<file path="src/rtl/instr_sequencer_pkg.sv">
// Shared constants for the instruction-fetch sequencer: tick one-hots,
// FSM encoding, instruction width and default address width.
package instr_sequencer_pkg;

   localparam int unsigned AW_DEFAULT = 5;
   localparam int unsigned IW         = 9;

   typedef logic [IW-1:0] instr_t;

   localparam logic [3:0] T1 = 4'b0001;
   localparam logic [3:0] T2 = 4'b0010;
   localparam logic [3:0] T3 = 4'b0100;
   localparam logic [3:0] T4 = 4'b1000;

   localparam logic [1:0] S_IDLE = 2'b00;
   localparam logic [1:0] S_RUN  = 2'b01;
   localparam logic [1:0] S_STEP = 2'b10;
   localparam logic [1:0] S_HALT = 2'b11;

   function automatic logic is_active(input logic [1:0] s);
      return (s == S_RUN) || (s == S_STEP);
   endfunction

endpackage

</file>
<file path="src/rtl/instr_sequencer_if.sv">
// Control, program-load and processor-facing signals of the sequencer.
// master drives the controls and tick; slave is the sequencer itself.
interface instr_sequencer_if
   import instr_sequencer_pkg::*;
#(
   parameter int unsigned AW = AW_DEFAULT
);
   logic [3:0]    tick;
   logic          run;
   logic          step;
   logic          restart;
   logic [AW-1:0] end_addr;
   logic          load_we;
   logic [AW-1:0] load_addr;
   instr_t        load_data;

   instr_t        din;
   logic [AW-1:0] pc;
   logic          proc_enable;
   logic [1:0]    state;
   logic          halted;
   logic [15:0]   retired;

   modport master (
      output tick, run, step, restart, end_addr, load_we, load_addr, load_data,
      input  din, pc, proc_enable, state, halted, retired
   );

   modport slave (
      input  tick, run, step, restart, end_addr, load_we, load_addr, load_data,
      output din, pc, proc_enable, state, halted, retired
   );
endinterface

</file>
<file path="src/rtl/instr_sequencer_prog_mem.sv">
// Program memory: 2^AW x 9 register array, async clear, one synchronous
// write port and one combinational read port.
module prog_mem
   import instr_sequencer_pkg::*;
#(
   parameter int unsigned AW = AW_DEFAULT
) (
   input  logic          clk,
   input  logic          rst,
   input  logic          we_i,
   input  logic [AW-1:0] waddr_i,
   input  instr_t        wdata_i,
   input  logic [AW-1:0] raddr_i,
   output instr_t        rdata_o
);
   localparam int unsigned DEPTH = 1 << AW;

   instr_t mem_q [DEPTH];

   always_ff @(posedge clk or posedge rst) begin
      if (rst) begin
         for (int unsigned i = 0; i < DEPTH; i++) begin
            mem_q[i] <= '0;
         end
      end else if (we_i) begin
         mem_q[waddr_i] <= wdata_i;
      end
   end

   assign rdata_o = mem_q[raddr_i];

endmodule

</file>
<file path="src/rtl/instr_sequencer.sv">
// Instruction-fetch sequencer: program counter, run/step/pause/halt FSM and
// retired-instruction counter gating the processor's tick FSM.
module instr_sequencer
   import instr_sequencer_pkg::*;
#(
   parameter int unsigned AW = AW_DEFAULT
) (
   input logic               clk,
   input logic               rst,
   instr_sequencer_if.slave  bus
);
   logic [1:0]    state_q, state_d;
   logic [AW-1:0] pc_q, pc_d;
   logic          en_q, en_d;
   logic [15:0]   retired_q, retired_d;
   logic          step_q;

   logic          retire;
   logic          step_edge;
   logic          at_end;
   logic          mem_we;

   assign retire    = en_q && (bus.tick == T4);
   assign step_edge = bus.step && !step_q;
   assign at_end    = (pc_q == bus.end_addr);
   assign mem_we    = bus.load_we && ((state_q == S_IDLE) || (state_q == S_HALT));

   always_comb begin
      state_d   = state_q;
      pc_d      = pc_q;
      retired_d = retired_q;

      case (state_q)
         S_IDLE: begin
            if (bus.run) begin
               state_d = S_RUN;
            end else if (step_edge) begin
               state_d = S_STEP;
            end else if (bus.restart) begin
               pc_d = '0;
            end
         end
         S_RUN: begin
            if (retire) begin
               if (at_end) begin
                  state_d = S_HALT;
               end else if (!bus.run) begin
                  state_d = S_IDLE;
               end
            end
         end
         S_STEP: begin
            if (retire) begin
               state_d = at_end ? S_HALT : S_IDLE;
            end
         end
         S_HALT: begin
            if (bus.restart) begin
               pc_d    = '0;
               state_d = S_IDLE;
            end
         end
         default: state_d = S_IDLE;
      endcase

      if (retire) begin
         pc_d      = pc_q + 1'b1;
         retired_d = retired_q + 16'd1;
      end

      // Enable rises one cycle after entering RUN/STEP, but drops on the retire edge itself.
      en_d = is_active(state_q) && is_active(state_d);
   end

   always_ff @(posedge clk or posedge rst) begin
      if (rst) begin
         state_q   <= S_IDLE;
         pc_q      <= '0;
         en_q      <= 1'b0;
         retired_q <= '0;
         step_q    <= 1'b0;
      end else begin
         state_q   <= state_d;
         pc_q      <= pc_d;
         en_q      <= en_d;
         retired_q <= retired_d;
         step_q    <= bus.step;
      end
   end

   prog_mem #(.AW(AW)) u_prog_mem (
      .clk     (clk),
      .rst     (rst),
      .we_i    (mem_we),
      .waddr_i (bus.load_addr),
      .wdata_i (bus.load_data),
      .raddr_i (pc_q),
      .rdata_o (bus.din)
   );

   assign bus.pc          = pc_q;
   assign bus.state       = state_q;
   assign bus.proc_enable = en_q;
   assign bus.halted      = (state_q == S_HALT);
   assign bus.retired     = retired_q;

endmodule

</file>
<file path="src/flat_wrapper.sv">
// flat-port wrapper written by rule: the top's interface ports become plain ports
module instr_sequencer_flat import instr_sequencer_pkg::*;
#(
   parameter int unsigned AW = AW_DEFAULT
)
  (clk, rst, bus_tick, bus_run, bus_step, bus_restart, bus_end_addr, bus_load_we, bus_load_addr, bus_load_data, bus_din, bus_pc, bus_proc_enable, bus_state, bus_halted, bus_retired);
  instr_sequencer_if #(.AW(AW)) bus_i ();
  input logic clk;
  input logic rst;
  input wire logic [$bits(bus_i.tick)-1:0] bus_tick;
  input wire logic [$bits(bus_i.run)-1:0] bus_run;
  input wire logic [$bits(bus_i.step)-1:0] bus_step;
  input wire logic [$bits(bus_i.restart)-1:0] bus_restart;
  input wire logic [$bits(bus_i.end_addr)-1:0] bus_end_addr;
  input wire logic [$bits(bus_i.load_we)-1:0] bus_load_we;
  input wire logic [$bits(bus_i.load_addr)-1:0] bus_load_addr;
  input wire logic [$bits(bus_i.load_data)-1:0] bus_load_data;
  output wire logic [$bits(bus_i.din)-1:0] bus_din;
  output wire logic [$bits(bus_i.pc)-1:0] bus_pc;
  output wire logic [$bits(bus_i.proc_enable)-1:0] bus_proc_enable;
  output wire logic [$bits(bus_i.state)-1:0] bus_state;
  output wire logic [$bits(bus_i.halted)-1:0] bus_halted;
  output wire logic [$bits(bus_i.retired)-1:0] bus_retired;
  assign bus_i.tick = bus_tick;
  assign bus_i.run = bus_run;
  assign bus_i.step = bus_step;
  assign bus_i.restart = bus_restart;
  assign bus_i.end_addr = bus_end_addr;
  assign bus_i.load_we = bus_load_we;
  assign bus_i.load_addr = bus_load_addr;
  assign bus_i.load_data = bus_load_data;
  assign bus_din = bus_i.din;
  assign bus_pc = bus_i.pc;
  assign bus_proc_enable = bus_i.proc_enable;
  assign bus_state = bus_i.state;
  assign bus_halted = bus_i.halted;
  assign bus_retired = bus_i.retired;
  instr_sequencer #(.AW(AW)) u_core (.clk(clk), .rst(rst), .bus(bus_i));
endmodule
</file>
<file path="config.mk">
export PLATFORM = asap7
export DESIGN_NAME = instr_sequencer_flat
export DESIGN_NICKNAME = d
export VERILOG_FILES = /design/src/rtl/instr_sequencer_pkg.sv /design/src/rtl/instr_sequencer_if.sv /design/src/rtl/instr_sequencer_prog_mem.sv /design/src/rtl/instr_sequencer.sv /design/src/flat_wrapper.sv
export SDC_FILE = /design/constraint.sdc
export NUM_CORES = 1
export LEC_CHECK = 0
export BUFFER_PORTS_ARGS = -buffer_cell BUFx2_ASAP7_75t_R
export CORE_MARGIN = 1.2
export CORE_UTILIZATION = 55
export CORNER = BC
export DETAILED_ROUTE_END_ITERATION = 8
export PLACE_DENSITY = 0.73
export SLEW_MARGIN = 15
export SYNTH_ARGS = -nofsm -noshare
export SYNTH_HDL_FRONTEND = slang
export SYNTH_HIERARCHICAL = 1
export SYNTH_MINIMUM_KEEP_SIZE = 0
export SYNTH_SLANG_ARGS = --single-unit
</file>
<file path="constraint.sdc">
# times in ps, capacitances in fF
create_clock -name clk -period 1550 [get_ports clk]
set_input_delay 232.5 -clock clk [delete_from_list [all_inputs] [get_ports clk]]
set_output_delay 232.5 -clock clk [all_outputs]
set_load 2 [all_outputs]
</file>
==> results of run 1 <==
## worst max-delay path, cell delays in order (launching register included)
cell         delay [ps]
DFFASRHQNx1          56
INVx3                47
BUFx6f               72
BUFx3                84
OA211x2              49
OR4x1                27
AO221x1              20
BUFx2                16
## cell type report
type                            instances  area (um2)
Sequential cell                       313         119
Tie cell                              313        13.7
Tap cell                              154        4.49
Fill cell                            2318         170
Clock buffer                           65        10.1
Timing Repair Buffer                   70        5.34
Inverter                              187        8.25
Multi-Input combinational cell       1069         105
## state kept, by name (all words and copies together) (netlist names)
register,cells
u_core/bus.retired,16
u_core/u_prog_mem/mem_q,288
u_core/bus.pc,5
u_core/bus.state,2
u_core/bus.proc_enable,1
u_core/step_q,1
## where the power goes
| part | total, W | internal (W) | switching, W | leakage (nW) |
|---|---|---|---|---|
| registers | 0.000528 | 0.000455 | 0.0000734 | 38.0 |
| logic | 0.000543 | 0.000290 | 0.000252 | 99.5 |
| clock network | 0.000273 | 0.000164 | 0.000109 | 8.62 |
| total | 0.00134 | 0.000909 | 0.000435 | 146 |
## placed cells by master, fill, tap and decap left out, types with 4 or more instances in the layout
cell type and n:
AND2x2 9, AND3x1 10, AO21x1 96, AO221x1 11, AO33x2 9, BUFx12 4
BUFx2 73, BUFx3 6, BUFx4 5, BUFx8 45, DFFASRHQNx1 313, INVx1 184
NAND2x1 366, NOR2x1 10, OA211x2 147, OA21x2 291, OR2x2 11, OR3x1 52
OR4x1 27, OR5x1 4, TIEHIx1 313, XNOR2x2 15
## worst max-delay path by stage
stage | start | endpoint | slack [ps] | cells past startpoint
after floorplan | rst | u_core/u_prog_mem/mem_q[0] | 768 | 1
after global placement | u_core/bus.pc[1] | bus_din[1] | 874 | 8
after detailed placement | u_core/bus.pc[1] | bus_din[5] | 867 | 8
after CTS | u_core/bus.pc[1] | bus_din[5] | 788 | 8
after global routing | u_core/bus.pc[1] | bus_din[8] | 744 | 8
final | u_core/bus.pc[1] | bus_din[8] | 741 | 7
## metal layers
metal / track usage [%] / part of all wire [%] / up-vias
M1: - / - / 5965
M2: 30.3 / 38 / 9723
M3: 21.6 / 46 / 1336
M4: 2.85 / 14 / 89
M5: 2.09 / 1.8 / 0
M6: 0 / 0 / 0
M7: 0 / 0 / -
## logic make-up (layout without fill, tap and decap cells)
family | Yosys count | in the layout | share of synthesized area [%]
other | 2 | 313 | 0.0359
AND/OR/NAND/NOR | 491 | 491 | 17.9
AO/OA/AOI/OAI | 559 | 559 | 24.1
flip-flops | 313 | 313 | 48.7
XOR/XNOR | 19 | 19 | 1.26
buffers and inverters | 319 | 322 | 7.97
## per-stage QoR
step	hold WS (ps)	worst slack (ps)	cells	power [W]
detailed placement	43.4	867	2106	0.00107
global placement	42.7	874	2106	0.00107
floorplan	40.5	768	2014	0.00102
global route	44.4	744	2171	0.00138
CTS	43.7	788	2171	0.00134
finish	43.2	741	2171	0.00134
==> flow_summary.yaml, run 1 <==
global_routing:
  first_global_vias: 14600
  track_usage_pct: 11.5
  grt_overflow: 0
  grt_max_degree: 146
  grt_pass1_wl_um: 8220
timing:
  finClkSkew_ps: 5.29
  slew_viol_final: 0
  max_slew_margin_pct: 17.9
  tightest_slew_ps: 263
  clock.fmax_mhz: 1240
  setup_viol: 0
  fin_crit_ps: 809
  hold_viol: 0
  rsz0062_at_grt: "false"
  post-route-period-util_pct: 52.2
  setup_total_negative_slack_ps: 0
floorplan:
  chipWidth_um: 23.4
  fp.dieArea_um2: 549
  initial_core_util_pct: 55.9
  fp.dieH_um: 23.4
  rows: 77
  io_pins: 63
  coreArea_um2: 436
setup_path:
  cp_data_required_time_ps: 1318
  cp_data_arrival_time_ps: 577
  critPathKind: "flop to output pin"
  rr_worst_depth: 7
  rr_endpoint: "u_core/u_prog_mem/mem_q[254]"
  cp-end-kind: "output pin"
  crit_fanout: 145
  reg2reg_from: "u_core/bus.state[0]"
  reg2reg_slack_ps: 1256
  start_kind: "flop"
routing:
  avgViaCountPerCell: 7.88
  firstDrtPassIters: 4
  ant_nets: 0
  wire_per_inst_um: 2.48
  drt_wl_total_um: 5380
  drt_first_iter_violations: 542
  drc: 0
  wirelength_m2_um: 2030
  wl_m3_um: 2500
  routed-via-count: 17100
  m4_length_um: 761
placement:
  placed_area_um2: 256
  hpwlAfterDp_um: 3380
  place.gp.congestion: 0.562
  io_buffers: 62
power:
  p_per_area_nw_per_um2: 5060
  peakVddDrop_uv: 2170
  p_leak_nw: 146
synthesis:
  yosysUniqueCellTypes: 31
  ys_async_sr_fraction_pct: 100
  synth_warnings: 34
  syn_inst: 1703
  synth.most_common_cell: "NAND2x1"
  synthTopCellsByArea: "DFFASRHQNx1 (49%), NAND2x1 (13%), OA21x2 (12%)"
  yosysSeqAreaShare_pct: 48.7
  avgSynthCellArea_um2: 0.143
  synth.top_cells.by_count: "NAND2x1 (366), DFFASRHQNx1 (313), OA21x2 (291), INVx1 (186), OA211x2 (147)"
  netlist_area_um2: 243
  synth_top_cell_by_area: "DFFASRHQNx1"
  yosys_most_used_dff: "DFFASRHQNx1"
  synth_seq_cells: 313
  netlist.area_leader.share_pct: 48.7
clocking:
  numCtsBuffers: 38
  cts-hold-fix-buffers: 0
  clockRootBuffer: "BUFx4"
  cts_resized: 0
  clk_pin_slew_worst_paths_ps: 12
  worstSkewPairLatency_ps: 74
  htree_levels: 2
  cts.sinks: 313
  ctsLongestPathBuffers: 3
  postCtsSetupRepairBufs: 0
  cts_tree: "done"
final_layout:
  nets: 2021
  fin_util_pct: 61.0
  syn_to_final_growth_pct: 9.20
  antenna_cells: 0
  final_area_um2: 266
  layout-drive-gt1-share_pct: 30.9
hold_path:
  min_from: "u_core/bus.retired[14]"
  holdPathStages: 1
  holdPathEnd: "u_core/bus.retired[14]"
  hold_path_class: "flop to flop"
job:
  cap_violations: 0
run_status:
  status: "finished clean"
No activity file was read; power rests on OpenSTA's default activity.
==> run 2: changes to the inputs <==
--- a/config.mk
+++ b/config.mk
@@ -5,12 +5,13 @@
 export SDC_FILE = /design/constraint.sdc
 export NUM_CORES = 1
 export LEC_CHECK = 0
+export ABC_AREA = 1
 export BUFFER_PORTS_ARGS = -buffer_cell BUFx2_ASAP7_75t_R
 export CORE_MARGIN = 1.2
 export CORE_UTILIZATION = 55
 export CORNER = BC
 export DETAILED_ROUTE_END_ITERATION = 8
-export PLACE_DENSITY = 0.73
+export PLACE_DENSITY = 0.76
 export SLEW_MARGIN = 15
 export SYNTH_ARGS = -nofsm -noshare
 export SYNTH_HDL_FRONTEND = slang
==> constraint.sdc (replaced) <==
# times in ps, capacitances in fF
create_clock -name clk -period 660 [get_ports clk]
set_input_delay 99 -clock clk [delete_from_list [all_inputs] [get_ports clk]]
set_output_delay 99 -clock clk [all_outputs]
set_load 2 [all_outputs]
==> flow_summary.yaml, run 2 <==
run_status:
  status: "finished clean"
synthesis:
  avgSynthCellArea_um2: 0.132
  synthAdderAreaFrac_pct: 0
  yosysUniqueCellTypes: 37
  synth_compound_area_share_pct: 21.7
  synthXorXnorAreaFrac_pct: 1.35
  netlist.area_leader.share_pct: 43.3
  synth_seq_cells: 313
  synth.top_cells.by_count: "INVx1 (326), DFFASRHQNx1 (313), NAND2x1 (300), NOR2x1 (300), AO21x1 (286)"
  yosys_most_used_dff: "DFFASRHQNx1"
  synth-simple-area-share_pct: 23.2
  ys_async_sr_fraction_pct: 100
  synthTopCellsByArea: "DFFASRHQNx1 (43%), NAND2x1 (9.6%), NOR2x1 (9.6%)"
  synth_top_cell_by_area: "DFFASRHQNx1"
  synth_warnings: 34
  synth.most_common_cell: "INVx1"
  netlist_area_um2: 274
  yosysSeqAreaShare_pct: 43.3
  synth_comb_area_leader: "simple AND/OR/NAND/NOR gates"
  syn_inst: 2080
setup_path:
  cp_data_arrival_time_ps: 431
  cp-end-kind: "output pin"
  start_kind: "flop"
  crit_fanout: 88
  critPathKind: "flop to output pin"
  cp_data_required_time_ps: 561
power:
  peakVddDrop_uv: 4010
  p_leak_nw: 138
  p_clk_share_pct: 20.0
  p_per_area_nw_per_um2: 9660
  internal-power_w: 0.00176
  switchingPower_w: 0.00106
  pwr-share-seq_pct: 39.2
  power_frac_comb_pct: 40.8
  p_sw_share_pct: 37.6
global_routing:
  globalRoutem4Util_pct: 1.75
  grt_overflow: 0
  grt_max_degree: 95
  first_global_vias: 16300
  grtUsagem2_pct: 26.0
  grt_pass1_wl_um: 8590
  use_m3_pct: 23.3
  busiest_layer: "M2"
  track_usage_pct: 10.8
placement:
  io_buffers: 62
  place.gp.congestion: 0.551
  hpwlAfterDp_um: 3490
timing:
  finClkSkew_ps: 6.42
  max_slew_margin_pct: 23.5
  fin_crit_ps: 530
  setup_viol: 0
  tightest_slew_ps: 245
  clock.fmax_mhz: 1890
  slew_viol_final: 0
  post-route-period-util_pct: 80.3
  rsz0062_at_grt: "false"
  holdWs_ps: 27.6
  hold_viol: 0
  setup_total_negative_slack_ps: 0
routing:
  wire_per_inst_um: 2.18
  drt_wl_total_um: 5530
  drt_first_iter_violations: 451
  drc: 0
  routed-via-count: 18000
  firstDrtPassIters: 4
  avgViaCountPerCell: 7.11
  ant_nets: 0
floorplan:
  io_pins: 63
  rows: 82
  fp.dieH_um: 24.7
  fp.dieArea_um2: 611
  initial_core_util_pct: 55.6
  coreArea_um2: 493
  chipWidth_um: 24.7
clocking:
  numCtsBuffers: 18
  worstSkewPairLatency_ps: 68
  cts.sinks: 313
  clockRootBuffer: "BUFx8"
  cts_resized: 0
  clk_pin_slew_worst_paths_ps: 18
  cts_tree: "done"
  postCtsSetupRepairBufs: 0
  ctsLongestPathBuffers: 3
  cts-hold-fix-buffers: 0
  htree_levels: 1
job:
  cap_violations: 0
final_layout:
  mostFrequentLayoutCell: "INVx1"
  layout-drive-gt1-share_pct: 9.69
  antenna_cells: 0
  largest_reg_flops: 288
  nets: 2391
  syn_to_final_growth_pct: 6.93
  mostFrequentLayoutCells: "INVx1 (322), DFFASRHQNx1 (313), TIEHIx1 (313)"
  top_register: "u_core/u_prog_mem/mem_q"
hold_path:
  hold_path_class: "input port to flop"
==> run 2: area by class of cell <==
class	instances	area, um2
tie cells	313	13.7
multi-input cells	1295	127
repair buffers	83	6.47
clock inverters	4	0.350
clock buffers	28	7.16
inverters	338	15.1
well taps	164	4.78
flip-flops and latches	313	119
fillers	2667	200
==> run 2: power groups by stage <==
stage / logic, W / clock network [W] / registers (W)
after global placement: 0.00113 / 0 / 0.00112
after CTS: 0.00115 / 0.000568 / 0.00111
after global routing: 0.00121 / 0.000588 / 0.00112
final: 0.00116 / 0.000564 / 0.00111
after detailed placement: 0.00114 / 0 / 0.00113
after floorplan: 0.00106 / 0 / 0.00112
==> run 2: cells by family after synthesis <==
kind of cell    after synthesis
buf+inv                     470
simple gates                690
compound gates              582
flops                       313
other cells                   2
xor+xnor                     23
==> run 2: worst paths after layout <==
check	start	cells after the start	slack (ps)	to
min in group asynchronous	rst	2	67	u_core/u_prog_mem/mem_q[107]
worst min register to register	u_core/bus.retired[11]	1	43	u_core/bus.retired[11]
worst min-delay path	bus_step	1	28	u_core/step_q
max in group asynchronous	rst	3	449	u_core/u_prog_mem/mem_q[278]
worst max register to register	u_core/bus.state[0]	6	357	u_core/u_prog_mem/mem_q[267]
worst max-delay path	u_core/bus.pc[0]	10	130	bus_din[1]
==> run 2: metal layers <==
layer	wire length, um	vias up
M7	0	-
M6	0	0
M5	100	0
M4	592	103
M3	2860	1092
M2	1980	10200
M1	-	6645
==> run 2: critical path, cell delays in order, from the launching register on <==
cell and delay, ps:
DFFASRHQNx1 64, INVx3 43, INVx5 61, BUFx3 63
NAND2x1 20, AOI21x1 10, OAI21x1 16, AOI21x1 16
OAI21x1 16, NAND2x1 9, BUFx2 17
==> run 2: stage by stage <==
stage,util [%],instances,setup WS [ps],cell area [um2],power (W)
2_1_floorplan,-,2391,11.4,287,0.00218
3_3_place_gp,57.9,2506,213,285,0.00225
3_5_place_dp,57.9,2506,209,285,0.00227
4_1_cts,59.4,2538,134,293,0.00283
5_1_grt,59.4,2538,113,293,0.00291
6_report,59.4,2538,130,293,0.00283
